$ cat src/rtl/matissa_mult_pipe_if.sv
// Handshake bundle for the pipelined mantissa multiplier: operation in, product out.
interface matissa_mult_pipe_if #(
  parameter int unsigned W     = 28,
  parameter int unsigned TAG_W = 4
) ();
  logic             in_valid;
  logic             in_ready;
  logic [W-1:0]     in_a;
  logic [W-1:0]     in_b;
  logic [1:0]       in_op;
  logic [TAG_W-1:0] in_tag;
  logic             out_valid;
  logic             out_ready;
  logic [2*W-1:0]   out_prod;
  logic [1:0]       out_op;
  logic [TAG_W-1:0] out_tag;

  modport master (
    output in_valid, in_a, in_b, in_op, in_tag, out_ready,
    input  in_ready, out_valid, out_prod, out_op, out_tag
  );

  modport slave (
    input  in_valid, in_a, in_b, in_op, in_tag, out_ready,
    output in_ready, out_valid, out_prod, out_op, out_tag
  );
endinterface

$ cat src/rtl/matissa_mult_pipe.sv
// Three-stage elastic mantissa multiplier: one WxW, two (W/2)^2 or four (W/4)^2 products.
module matissa_mult_pipe #(
  parameter int unsigned W     = 28,
  parameter int unsigned TAG_W = 4
) (
  input  logic clk,
  input  logic rst,
  matissa_mult_pipe_if.slave bus
);
  localparam int unsigned PW = 2 * W;
  localparam int unsigned H  = W / 2;
  localparam int unsigned Q  = W / 4;

  typedef logic [PW-1:0] row_t;
  typedef struct packed { row_t s; row_t c; } cs_t;

  // Positions where a carry entering that bit would cross a lane boundary.
  function automatic row_t brk_mask(input logic [1:0] op);
    row_t m;
    m = '0;
    if (op == 2'b10) begin
      m[W] = 1'b1;
    end else if (op == 2'b11) begin
      m[2*Q]   = 1'b1;
      m[W]     = 1'b1;
      m[W+2*Q] = 1'b1;
    end
    return m;
  endfunction

  function automatic int unsigned lane_of(input int unsigned p, input logic [1:0] op);
    if (op == 2'b11) return p / Q;
    if (op == 2'b10) return p / H;
    return 0;
  endfunction

  // Row j of the shared array; a-bits outside b-bit j's lane are gated off,
  // which removes exactly the cross products of the split modes.
  function automatic row_t pp_row(input logic [W-1:0] a, input logic [W-1:0] b,
                                  input logic [1:0] op, input int unsigned j);
    logic [W-1:0] am;
    for (int unsigned p = 0; p < W; p++)
      am[p] = a[p] & (lane_of(p, op) == lane_of(j, op));
    if (b[j]) return row_t'(am) << j;
    return '0;
  endfunction

  // 3:2 compressor; carries leaving a lane are dropped so each lane's
  // redundant pair stays exact modulo its own field width.
  function automatic cs_t csa(input row_t x, input row_t y, input row_t z, input row_t brk);
    cs_t r;
    r.s = x ^ y ^ z;
    r.c = ((x & y) | (x & z) | (y & z)) << 1;
    r.c = r.c & ~brk;
    return r;
  endfunction

  logic             v1, v2, v3;
  logic [1:0]       op1, op2, op3;
  logic [TAG_W-1:0] tag1, tag2, tag3;
  row_t             sa1, ca1, sb1, cb1;
  row_t             s2, c2;
  row_t             prod3;
  cs_t              acc_a, acc_b, t1, t2;
  row_t             sum3;
  logic             load1, load2, load3;

  // Elastic advance: a stage loads when empty or when its successor loads.
  always_comb begin
    load3 = !v3 || bus.out_ready;
    load2 = !v2 || load3;
    load1 = !v1 || load2;
  end

  assign bus.in_ready  = load1;
  assign bus.out_valid = v3;
  assign bus.out_prod  = prod3;
  assign bus.out_op    = op3;
  assign bus.out_tag   = tag3;

  // S1 combinational: partial products, lower and upper halves compressed separately.
  always_comb begin
    acc_a = '0;
    acc_b = '0;
    for (int unsigned j = 0; j < H; j++)
      acc_a = csa(acc_a.s, acc_a.c, pp_row(bus.in_a, bus.in_b, bus.in_op, j), brk_mask(bus.in_op));
    for (int unsigned j = H; j < W; j++)
      acc_b = csa(acc_b.s, acc_b.c, pp_row(bus.in_a, bus.in_b, bus.in_op, j), brk_mask(bus.in_op));
  end

  // S2 combinational: merge the four redundant rows down to two.
  always_comb begin
    t1 = csa(sa1, ca1, sb1, brk_mask(op1));
    t2 = csa(t1.s, t1.c, cb1, brk_mask(op1));
  end

  // S3 combinational: ripple carry-propagate add with mode-dependent chain breaks.
  always_comb begin
    logic carry;
    row_t brk;
    carry = 1'b0;
    brk   = brk_mask(op2);
    sum3  = '0;
    for (int unsigned i = 0; i < PW; i++) begin
      if (brk[i]) carry = 1'b0;
      sum3[i] = s2[i] ^ c2[i] ^ carry;
      carry   = (s2[i] & c2[i]) | (s2[i] & carry) | (c2[i] & carry);
    end
  end

  // Stage valid flags.
  always_ff @(posedge clk or posedge rst) begin
    if (rst) begin
      v1 <= 1'b0;
      v2 <= 1'b0;
      v3 <= 1'b0;
    end else begin
      if (load1) v1 <= bus.in_valid;
      if (load2) v2 <= v1;
      if (load3) v3 <= v2;
    end
  end

  // S1 register: operands sampled only on accept.
  always_ff @(posedge clk or posedge rst) begin
    if (rst) begin
      sa1 <= '0; ca1 <= '0; sb1 <= '0; cb1 <= '0; op1 <= '0; tag1 <= '0;
    end else if (load1 && bus.in_valid) begin
      sa1 <= acc_a.s; ca1 <= acc_a.c; sb1 <= acc_b.s; cb1 <= acc_b.c;
      op1 <= bus.in_op; tag1 <= bus.in_tag;
    end
  end

  // S2 register: two-row redundant product.
  always_ff @(posedge clk or posedge rst) begin
    if (rst) begin
      s2 <= '0; c2 <= '0; op2 <= '0; tag2 <= '0;
    end else if (load2 && v1) begin
      s2 <= t2.s; c2 <= t2.c; op2 <= op1; tag2 <= tag1;
    end
  end

  // S3 output register: holds while stalled downstream.
  always_ff @(posedge clk or posedge rst) begin
    if (rst) begin
      prod3 <= '0; op3 <= '0; tag3 <= '0;
    end else if (load3 && v2) begin
      prod3 <= sum3; op3 <= op2; tag3 <= tag2;
    end
  end
endmodule

$ cat src/flat_wrapper.sv
// flat-port wrapper written by rule: the top's interface ports become plain ports
module matissa_mult_pipe_flat 
#(
  parameter int unsigned W     = 28,
  parameter int unsigned TAG_W = 4
)
  (clk, rst, bus_in_valid, bus_in_a, bus_in_b, bus_in_op, bus_in_tag, bus_out_ready, bus_in_ready, bus_out_valid, bus_out_prod, bus_out_op, bus_out_tag);
  matissa_mult_pipe_if #(.W(W), .TAG_W(TAG_W)) bus_i ();
  input  logic clk;
  input  logic rst;
  input wire logic [$bits(bus_i.in_valid)-1:0] bus_in_valid;
  input wire logic [$bits(bus_i.in_a)-1:0] bus_in_a;
  input wire logic [$bits(bus_i.in_b)-1:0] bus_in_b;
  input wire logic [$bits(bus_i.in_op)-1:0] bus_in_op;
  input wire logic [$bits(bus_i.in_tag)-1:0] bus_in_tag;
  input wire logic [$bits(bus_i.out_ready)-1:0] bus_out_ready;
  output wire logic [$bits(bus_i.in_ready)-1:0] bus_in_ready;
  output wire logic [$bits(bus_i.out_valid)-1:0] bus_out_valid;
  output wire logic [$bits(bus_i.out_prod)-1:0] bus_out_prod;
  output wire logic [$bits(bus_i.out_op)-1:0] bus_out_op;
  output wire logic [$bits(bus_i.out_tag)-1:0] bus_out_tag;
  assign bus_i.in_valid = bus_in_valid;
  assign bus_i.in_a = bus_in_a;
  assign bus_i.in_b = bus_in_b;
  assign bus_i.in_op = bus_in_op;
  assign bus_i.in_tag = bus_in_tag;
  assign bus_i.out_ready = bus_out_ready;
  assign bus_in_ready = bus_i.in_ready;
  assign bus_out_valid = bus_i.out_valid;
  assign bus_out_prod = bus_i.out_prod;
  assign bus_out_op = bus_i.out_op;
  assign bus_out_tag = bus_i.out_tag;
  matissa_mult_pipe #(.W(W), .TAG_W(TAG_W)) u_core (.clk(clk), .rst(rst), .bus(bus_i));
endmodule
$ cat config.mk
export PLATFORM = ihp-sg13g2
export DESIGN_NAME = matissa_mult_pipe_flat
export DESIGN_NICKNAME = d
export VERILOG_FILES = /design/src/rtl/matissa_mult_pipe_if.sv /design/src/rtl/matissa_mult_pipe.sv /design/src/flat_wrapper.sv
export SDC_FILE = /design/constraint.sdc
export NUM_CORES = 2
export LEC_CHECK = 0
export BUFFER_PORTS_ARGS = -buffer_cell sg13g2_buf_2
export CAP_MARGIN = 10
export CORE_MARGIN = 24
export CORE_UTILIZATION = 50
export CTS_CLUSTER_DIAMETER = 50
export DETAILED_ROUTE_END_ITERATION = 8
export MAX_ROUTING_LAYER = Metal4
export PLACE_DENSITY_LB_ADDON = 0.05
export SYNTH_ARGS = -nofsm -noshare
export SYNTH_HDL_FRONTEND = slang
export SYNTH_SLANG_ARGS = --single-unit
$ cat constraint.sdc
create_clock -name clk -period 7.65 [get_ports clk]
set_clock_uncertainty 0.15 [all_clocks]
set_input_delay 0.765 -clock clk [delete_from_list [all_inputs] [get_ports clk]]
set_output_delay 0.765 -clock clk [all_outputs]
set_load 0.01 [all_outputs]
==> results.txt <==
outcome - finished, final reports clean
Starting Density - 50.60%
TritonCTS clock tree - built
HP Start - u_core.bus.out_prod[37]
worst skew pair latency - 0.27 ns
Worst slew margin - 67.73%
Worst Hold Path EP - u_core.bus.out_prod[37]
Final Power - 12.80 mW
Finish-stage setup viols - 0
final core utilization - 48.06%
share of cells above drive strength 1 - 2.755%
dpl cell area - 101000 um^2
vias - 63050
Fmax - 163.7 MHz
gpl congestion - 0.6317
Place WS - 1.401 ns
total track usage - 17.81%
cts repair resizes - 0
Syn Inst Count - 9581
die width - 514.4 um
Yosys reg bits - 308
largest net degree at the start of global routing - 9
Top delay family on crit path - simple AND/OR/NAND/NOR gates
CTS buffer count - 49
RSZ-0062 raised after global routing - false
Finished Layout Cells - 9075
Reg2Reg Depth - 26
Iteration-0 DRC Markers - 3979
post-route ant nets - 0
Mean Syn Cell Area - 11.35 um^2
Pwr Density - 123.9 nW/um^2
Worst Setup End Kind - register
most common cell in the netlist - nand2_1
post-route clock period utilization - 79.83%
Yosys top cell by area - dfrbpq_1
core area - 214900 um^2
Tapcells - 0
remaining global-route overflow - 0
post-route cell area - 103300 um^2
Setup WS post-layout - 1.543 ns
max cap viols - 0
placed insts - 9020
routed len/inst - 30.41 um
max-slew violations - 0
die height - 514.4 um
Worst Hold Depth - 2
row count - 122
largest cells by area after synthesis - dfrbpq_1 14%, xnor2_1 10%, nand2_1 8.9%
min Tclk post-route - 6.107 ns
end of the worst register-to-register path - u_core.bus.out_prod[55]
# IOs - 130
Max VDD drop - 6.456 mV
CTS max path bufs - 3
post-detail-place hpwl - 232900 um
area of the die - 264600 um^2
initial antenna violation count - 1
Hold Path Class - register to register
most used cell, CP - buf_1
top_reg_cell synth - dfrbpq_1
Mapped Nets - 9647
CP Data Required Time - 7.65 ns
final hold vios - 0
top cells by count, synth - 1339 x nand2_1, 869 x o21ai_1, 847 x buf_1
Yosys Warn Count - 1
global-route wire length before repair - 416300 um
Area Growth Syn to Fin - -5.025%
CP max-delay cell - nand4_1
worst path bufs/invs - 9
Root Driver - buf_16
setup slack, reg-to-reg - 3.34 ns
clk slew on worst S/H paths - 0.02 ns
leakage - 7324 nW
final wirelength - 276000 um
Cell variety after synth - 39
setup repair bufs after CTS - 0
TritonCTS sink count - 308
worst setup path class - input port to register
worst r2r src - u_core.c2[24]
TNS Setup - 0 ns
DRT Pass-1 Iters - 6
measured slew at the worst slew-check pin - 0.8091 ns
Via density - 6.948
Mapped Area - 108800 um^2
IO buf count - 129
CTS Hold Buffers Added - 0
sequential area share after synthesis - 13.87%
# H-tree levels - 3
pins over their fanout limit - 0
crit path DAT - 6.10 ns
Fill cells - 13620
nets - 9137
crit path max fanout - 8
worst hold slack - 0.1284 ns
Synth top area share - 13.87%
DR DRC count - 0
vias in the first global route - 60840
CP startpoint kind - input port
CP max stage delay - 0.26 ns
## routing by layer
metal / global-route usage [%] / vias to the layer above / share of wire (%) / routed length (um)
Metal1: - / 31500 / - / -
Metal3: 23.77 / 1848 / 50 / 139000
Metal2: 27.80 / 29700 / 45 / 124500
Metal4: 0.4496 / 0 / 4.5 / 12400
Metal5: - / - / 0 / 0
## worst register-to-register path: stages (launching register included)
cell      delay [ns]
dfrbpq_1        0.21
nand2_1         0.12
a221oi_1        0.23
o21ai_1         0.11
a21o_1          0.13
a221oi_1        0.35
o21ai_1         0.24
o21ai_1         0.29
nor3_1          0.10
o21ai_1         0.10
and3_1          0.18
o21ai_1         0.10
nor2_1          0.17
nand2b_1        0.11
nand3_1         0.06
nand2b_1        0.09
a21oi_1         0.13
o21ai_1         0.13
a21o_1          0.15
o21ai_1         0.16
a21o_1          0.17
a21oi_1         0.10
o21ai_1         0.19
a21o_1          0.15
o21ai_1         0.06
xor2_1          0.11
o21ai_1         0.08
## area by class of cell
type	instances	area [um^2]	area share [%]
antenna	2	10.89	0.01054
clock buffer	50	2268	2.196
clock inverter	3	21.77	0.02108
inverter	125	704.0	0.6815
multi-input combinational	7644	78110	75.62
sequential	308	15090	14.61
timing repair buffer	943	7091	6.864
## worst max-delay path by stage
stage                 startpoint              endpoint  slack, ns  cells past startpoint
floorplan                    rst  u_core.bus.out_op[0]       1.33                      1
global placement     bus_in_b[2]        u_core.sa1[15]       1.54                     35
detailed placement   bus_in_b[2]        u_core.sa1[15]       1.40                     35
CTS                  bus_in_b[2]        u_core.sa1[15]       1.74                     35
global route        bus_in_b[16]        u_core.sb1[33]       1.18                     31
finish               bus_in_b[2]        u_core.sa1[15]       1.54                     35
## state kept, by name (all words and copies together), names as in the netlist
register / count
u_core.c2: 40
u_core.op2: 2
u_core.bus.out_prod: 56
u_core.s2: 55
u_core.v1: 1
u_core.v2: 1
u_core.ca1: 27
u_core.cb1: 27
u_core.bus.out_op: 2
u_core.tag1: 4
u_core.bus.out_valid: 1
u_core.op1: 2
u_core.bus.out_tag: 4
u_core.tag2: 4
u_core.sb1: 41
u_core.sa1: 41
## placed cells by master (no fill, tap or decap), types with 200 or more instances in the layout
cell type	instances
nand4_1	240
nand3_1	370
nor2_1	820
xor2_1	272
a21oi_1	648
a21o_1	281
a221oi_1	200
xnor2_1	765
nor3_1	210
dfrbpq_1	308
and2_1	255
nand2_1	1339
o21ai_1	869
buf_1	810
mux2_1	208
## cells by family (layout without fill, tap and decap cells)
group / count (synthesis) / in the layout / share of synthesized area [%]
xor gates and xnor gates: 1037 / 1037 / 13.84
DFF: 308 / 308 / 13.87
other: 0 / 2 / 0
AOI/OAI and AO/OA: 2207 / 2207 / 20.74
and+or+nand+nor: 4192 / 4192 / 33.76
buffers and inverters: 1629 / 1121 / 14.31
muxes: 208 / 208 / 3.470
## report_power, final
group	internal, mW	switching, mW
combinational	3.22	4.69
clock	0.952	0.481
sequential	3.09	0.366
total	7.26	5.53
Power figures use the tool's default switching activity.
